File: src/rtl/tnoc_axi_burst_splitter.sv
// Splits one NoC request header into legal AXI4 INCR address-channel sub-bursts.
// A sub-burst never exceeds 256 beats and never crosses a 4KB boundary.
module tnoc_axi_burst_splitter #(
    parameter int unsigned ADDRESS_WIDTH     = 64,
    parameter int unsigned DATA_WIDTH        = 256,
    parameter int unsigned BYTE_LENGTH_WIDTH = 13,
    parameter int unsigned ID_WIDTH          = 5
) (
    input  logic                         i_clk,
    input  logic                         i_rst_n,
    input  logic                         i_req_valid,
    output logic                         o_req_ready,
    input  logic [ID_WIDTH-1:0]          i_req_id,
    input  logic [ADDRESS_WIDTH-1:0]     i_req_address,
    input  logic [2:0]                   i_req_byte_size,
    input  logic [BYTE_LENGTH_WIDTH-1:0] i_req_byte_length,
    output logic                         o_axi_valid,
    input  logic                         i_axi_ready,
    output logic [ID_WIDTH-1:0]          o_axi_id,
    output logic [ADDRESS_WIDTH-1:0]     o_axi_addr,
    output logic [7:0]                   o_axi_len,
    output logic [2:0]                   o_axi_size,
    output logic [1:0]                   o_axi_burst,
    output logic                         o_axi_last_split
);

    localparam int unsigned MAX_SIZE_INT = $clog2(DATA_WIDTH / 8);
    localparam logic [2:0]  MAX_SIZE     = 3'(MAX_SIZE_INT);

    typedef enum logic {StIdle, StIssue} state_t;

    state_t                     state_q, state_d;
    logic [ID_WIDTH-1:0]        id_q, id_d;
    logic [ADDRESS_WIDTH-1:0]   addr_q, addr_d;
    logic [7:0]                 len_q, len_d;
    logic [2:0]                 size_q, size_d;
    logic                       last_q, last_d;
    logic [13:0]                remaining_q, remaining_d;

    // Beats that fit before the next 4KB page, capped at 256 and at what is left.
    function automatic logic [8:0] calc_beats(input logic [11:0] offset,
                                              input logic [2:0]  size,
                                              input logic [13:0] remaining);
        logic [12:0] boundary;
        logic [13:0] beats;
        boundary = (13'd4096 - {1'b0, offset}) >> size;
        beats    = remaining;
        if (beats > 14'd256) beats = 14'd256;
        if ({1'b0, boundary} < beats) beats = {1'b0, boundary};
        return beats[8:0];
    endfunction

    logic [2:0]                   req_size;
    logic [6:0]                   req_mask;
    logic [BYTE_LENGTH_WIDTH-1:0] req_length;
    logic [13:0]                  req_total;
    logic [ADDRESS_WIDTH-1:0]     req_aligned;
    logic [8:0]                   req_beats;

    logic [6:0]                   cur_mask;
    logic [ADDRESS_WIDTH-1:0]     cur_aligned;
    logic [8:0]                   cur_beats;
    logic [ADDRESS_WIDTH-1:0]     next_aligned;
    logic [13:0]                  next_remaining;
    logic [8:0]                   next_beats;

    always_comb begin
        req_size    = (i_req_byte_size > MAX_SIZE) ? MAX_SIZE : i_req_byte_size;
        req_mask    = 7'((8'd1 << req_size) - 8'd1);
        // A zero length is illegal; treat it as a single byte.
        req_length  = (i_req_byte_length == '0) ? BYTE_LENGTH_WIDTH'(1) : i_req_byte_length;
        req_total   = (14'(i_req_address[6:0] & req_mask) + 14'(req_length) + 14'(req_mask))
                      >> req_size;
        req_aligned = i_req_address & ~ADDRESS_WIDTH'(req_mask);
        req_beats   = calc_beats(req_aligned[11:0], req_size, req_total);

        cur_mask       = 7'((8'd1 << size_q) - 8'd1);
        cur_aligned    = addr_q & ~ADDRESS_WIDTH'(cur_mask);
        cur_beats      = {1'b0, len_q} + 9'd1;
        next_aligned   = cur_aligned + (ADDRESS_WIDTH'(cur_beats) << size_q);
        next_remaining = remaining_q - 14'(cur_beats);
        next_beats     = calc_beats(next_aligned[11:0], size_q, next_remaining);
    end

    always_comb begin
        state_d     = state_q;
        id_d        = id_q;
        addr_d      = addr_q;
        len_d       = len_q;
        size_d      = size_q;
        last_d      = last_q;
        remaining_d = remaining_q;
        unique case (state_q)
            StIdle: begin
                if (i_req_valid) begin
                    state_d     = StIssue;
                    id_d        = i_req_id;
                    addr_d      = i_req_address;
                    size_d      = req_size;
                    remaining_d = req_total;
                    len_d       = 8'(req_beats - 9'd1);
                    last_d      = (14'(req_beats) == req_total);
                end
            end
            StIssue: begin
                if (i_axi_ready) begin
                    if (last_q) begin
                        state_d = StIdle;
                    end else begin
                        addr_d      = next_aligned;
                        remaining_d = next_remaining;
                        len_d       = 8'(next_beats - 9'd1);
                        last_d      = (14'(next_beats) == next_remaining);
                    end
                end
            end
            default: state_d = StIdle;
        endcase
    end

    always_ff @(posedge i_clk) begin
        if (!i_rst_n) begin
            state_q     <= StIdle;
            id_q        <= '0;
            addr_q      <= '0;
            len_q       <= '0;
            size_q      <= '0;
            last_q      <= 1'b0;
            remaining_q <= '0;
        end else begin
            state_q     <= state_d;
            id_q        <= id_d;
            addr_q      <= addr_d;
            len_q       <= len_d;
            size_q      <= size_d;
            last_q      <= last_d;
            remaining_q <= remaining_d;
        end
    end

    assign o_req_ready      = (state_q == StIdle);
    assign o_axi_valid      = (state_q == StIssue);
    assign o_axi_id         = id_q;
    assign o_axi_addr       = addr_q;
    assign o_axi_len        = len_q;
    assign o_axi_size       = size_q;
    assign o_axi_burst      = 2'b01;
    assign o_axi_last_split = last_q;

endmodule

File: config.mk
export PLATFORM = asap7
export DESIGN_NAME = tnoc_axi_burst_splitter
export DESIGN_NICKNAME = d
export VERILOG_FILES = /design/src/rtl/tnoc_axi_burst_splitter.sv
export SDC_FILE = /design/constraint.sdc
export NUM_CORES = 1
export LEC_CHECK = 0
export ABC_AREA = 1
export BUFFER_PORTS_ARGS = -buffer_cell BUFx2_ASAP7_75t_R
export CORE_ASPECT_RATIO = 2
export CORE_MARGIN = 3
export CORE_UTILIZATION = 40
export CORNER = WC
export CTS_CLUSTER_DIAMETER = 8
export DETAILED_ROUTE_END_ITERATION = 10
export GPL_TIMING_DRIVEN = 1
export PLACE_DENSITY_LB_ADDON = 0.15
export SLEW_MARGIN = 20
export SYNTH_ARGS = -nofsm -noshare
export SYNTH_HDL_FRONTEND = slang
export SYNTH_SLANG_ARGS = --single-unit
export TNS_END_PERCENT = 100
File: constraint.sdc
# times in ps, capacitances in fF
create_clock -name i_clk -period 1686 [get_ports i_clk]
set_input_delay 84.3 -clock i_clk [delete_from_list [all_inputs] [get_ports i_clk]]
set_output_delay 84.3 -clock i_clk [all_outputs]
set_load 2 [all_outputs]
==> results.md <==
* Outcome: finished, final reports clean
* First-pass GRT wire length at 8340 um
* Final Cycle Share at roughly nine tenths
* Slowest cell on the critical path: DFFHQNx1
* # port buffers at roughly 170
* Starting density of the core at 40.6%
* Ys async rst share at 0%
* DRT antenna net count at 0
* Reg area at 28.1 um2
* Clock latency on the worst-skew pair at between 80 and 90 ps
* Sequential area share after synthesis at roughly 15%
* Via density per instance at between 7 and 8
* Die height at roughly 37 um
* Post-route cell area at roughly 210 um2
* Leakage power at 2300 nW
* Sw Ratio at about 48%
* Die width at approximately 21 um
* # setup viols final at 0
* Hold Buf Count CTS at 0
* Fill cell count at ~2600
* RSZ-0062 raised after global routing: false
* Slew margin rel. at a little under a quarter
* Clock power frac at between 10 and 15%
* Area of the multi-input gates at 142 um2
* Wire per inst at between 2 and 3 um
* Drt pass-1 iters at 4
* Core ar. at ~470 um2
* Post-synthesis cell type count at 48
* Flop pwr share at 19.8%
* Mapped Area at around 190 um2
* Mean Syn Cell Area at ~0.11 um2
* Tightest Pin Transition at around 250 ps
* Post-Route WL at 5640 um
* Max VDD drop at about 0.00067 V
* Final hold violations at 0
* Clock Root Buffer: BUFx8
* Peak Freq at between 0.6 and 0.7 GHz
* Crit path kind: flip-flop to flip-flop
* TritonCTS Buffers at 9
* Clk slew on worst S/H paths at roughly 35 ps
* Max Buffers Root-to-Sink at 2
* Clk sinks at 96
* Total design power at 0.342 mW
* Req. time, crit path at 1748 ps
* Register-to-register setup slack at approximately 160 ps
* Setup tns final at 0 ps
* Share of cells above drive strength 1 at a little under a third
* Hold Crit Class: primary input to flip-flop
* Crit path largest cell delay at roughly 170 ps
* CTS tree: done
* P_int at 0.175 mW
* CTS resizes at 0
* Most frequent CP cell: AOI21x1
* MaxCap Viol Count at 0
* First DRT Iteration DRCs at about 170
* Synth-to-layout area growth at 9.19%
* Comb pwr share at 65.6%
* Placed wire-length estimate at approximately 4800 um
* Antenna fix cells at 0
* Total grt overflow at 0
* PD cells at ~1700 nW/um2
* Hold_sp: i_req_address[12]
* Post-detailed-route DRC marker count at 0
* Placed Area at 203 um2
* R2R Path Start: o_axi_len[0]
* Clk_skew at 7.81 ps
* Crit start category: flip-flop
* Tot GR Track Use at 8.50%
* Critical Path AT at between 1500 and 2000 ps
* Switching power summed over all nets at between 0.15 and 0.2 mW
* Largest family of logic cells by synthesized area: compound AO/OA/AOI/OAI gates
* Largest fanout on the critical path at 11
* Synth warn at 1
* RePlAce Congestion at about 0.61
* Max-slew violation count at 0
* Critical Path Start: o_axi_len[0]
* Flop and latch count out of synthesis at between 90 and 100
* Final min period at 1527 ps
* XOR/XNOR Fraction of Synth Area at under 10%
* # nets final at 1974
* Top_reg_cell synth: DFFHQNx1
* Simple-Gate Fraction of Synth Area at between 30 and 40%
* IO Pins at approximately 170
* Vias in the first global route at about 15000
* Row cnt at about 110
* Postcts setup bufs at 0
* Worst Setup End Kind: flip-flop
* Final hold slack at approximately 28 ps
* H-tree levels at 3
* DIE AREA at about 790 um2
* Mapped Cells at 1769
* Core Util, Final at 44.3%
* Net count after synthesis at 1864
* Post-synthesis adder-cell area fraction at less than 1%
* DR vias at roughly 15000
* Compound-gate portion of the synthesized area at approximately a third
* Pin count of the biggest net entering global routing at approximately 70
## Yosys cell counts (5+ instances only)
| cell type | number | area, um2 |
|---|---|---|
| AND3x1 | 54 | 4.72 |
| NAND2x1 | 173 | 15.1 |
| NOR2x1 | 179 | 15.7 |
| FAx1 | 6 | 1.22 |
| INVx1 | 251 | 11.0 |
| NAND3x1 | 38 | 6.09 |
| XNOR2x2 | 12 | 1.92 |
| DFFHQNx1 | 96 | 28.0 |
| AO221x1 | 5 | 0.729 |
| BUFx3 | 9 | 0.787 |
| NOR2x2 | 12 | 1.75 |
| BUFx6f | 6 | 0.875 |
| OAI21x1 | 123 | 14.3 |
| BUFx2 | 68 | 4.96 |
| XOR2x2 | 66 | 10.6 |
| AOI221x1 | 6 | 1.22 |
| AO21x1 | 99 | 8.66 |
| AND5x1 | 7 | 0.816 |
| AOI21x1 | 153 | 17.8 |
| OR2x2 | 7 | 0.612 |
| AOI22x1 | 16 | 2.33 |
| OA211x2 | 12 | 1.40 |
| OR3x1 | 28 | 2.45 |
| AND2x2 | 101 | 8.84 |
| INVx2 | 10 | 0.583 |
| AND4x1 | 8 | 0.816 |
| NAND2x2 | 18 | 2.62 |
| OA21x2 | 124 | 12.7 |
| AO32x1 | 28 | 3.27 |
| NOR3x1 | 14 | 2.25 |
## state kept, by name, indices dropped and copies added, names as in the netlist
register	cells
o_axi_addr	64
o_axi_id	5
o_axi_last_split	1
o_axi_len	8
o_axi_size	3
o_axi_valid	1
remaining_q	14
## placed cells by master, fill, tap and decap left out, drive strengths merged, types with 96 or more instances in the layout
| master | instances |
|---|---|
| AO21 | 99 |
| AND2 | 101 |
| OA21 | 124 |
| NOR2 | 191 |
| AOI21 | 153 |
| NAND2 | 191 |
| DFFHQN | 96 |
| BUF | 198 |
| INV | 268 |
| OAI21 | 123 |
## power by group through the flow
stage / sequential, mW / clock, mW / combinational (mW)
floorplan: 0.0670 / 0 / 0.195
detailed placement: 0.0697 / 0 / 0.224
global placement: 0.0697 / 0 / 0.224
global route: 0.0682 / 0.0520 / 0.236
CTS: 0.0678 / 0.0504 / 0.225
finish: 0.0678 / 0.0499 / 0.225
## cell type report
cell class                      instances  share of cell area [%]
Inverter                              267                    5.88
Sequential cell                        96                    13.5
Timing Repair Buffer                  187                    6.72
Clock inverter                          5                   0.711
Multi-Input combinational cell       1316                    68.8
Tap cell                              226                    3.18
Clock buffer                           11                    1.18
Tie cell                                2                  0.0422
## cell families (layout without fill, tap and decap cells)
group | after synthesis | count (layout)
other | 2 | 2
AO/OA/AOI/OAI | 575 | 575
XOR/XNOR | 82 | 82
adder cells (fa/ha/maj) | 10 | 10
AND/OR/NAND/NOR | 649 | 649
buffers and inverters | 355 | 470
flip-flops | 96 | 96
## layer usage
layer  vias up  routed length, um  GRT usage [%]
M3         601               3200           20.6
M5           2                255           2.88
M2        8295               1650           13.8
M7           -                  0              0
M1        6030                  -              -
M4         101                534           3.25
M6           0                  0              0
## path summary, 6_finish.rpt
kind              cells past startpoint             end
setup / recovery                     33    o_axi_len[7]
hold / removal                        3  o_axi_addr[12]
setup reg to reg                     33    o_axi_len[7]
hold reg to reg                       1  o_axi_addr[36]
## metrics by stage
step | std cells | setup slack, ps
finish | 2110 | 159
floorplan | 1769 | 411
global placement | 2092 | 183
global route | 2110 | 101
CTS | 2108 | 168
detailed placement | 2092 | 172
## critical path: cells and delay by family (launching register included)
kind / cells / cell delay [ps]
AO/OA/AOI/OAI: 15 / 492
XOR/XNOR: 2 / 144
buffers and inverters: 2 / 50
flip-flops: 1 / 174
AND/OR/NAND/NOR: 14 / 630
No activity file was read; power rests on OpenSTA's default activity.
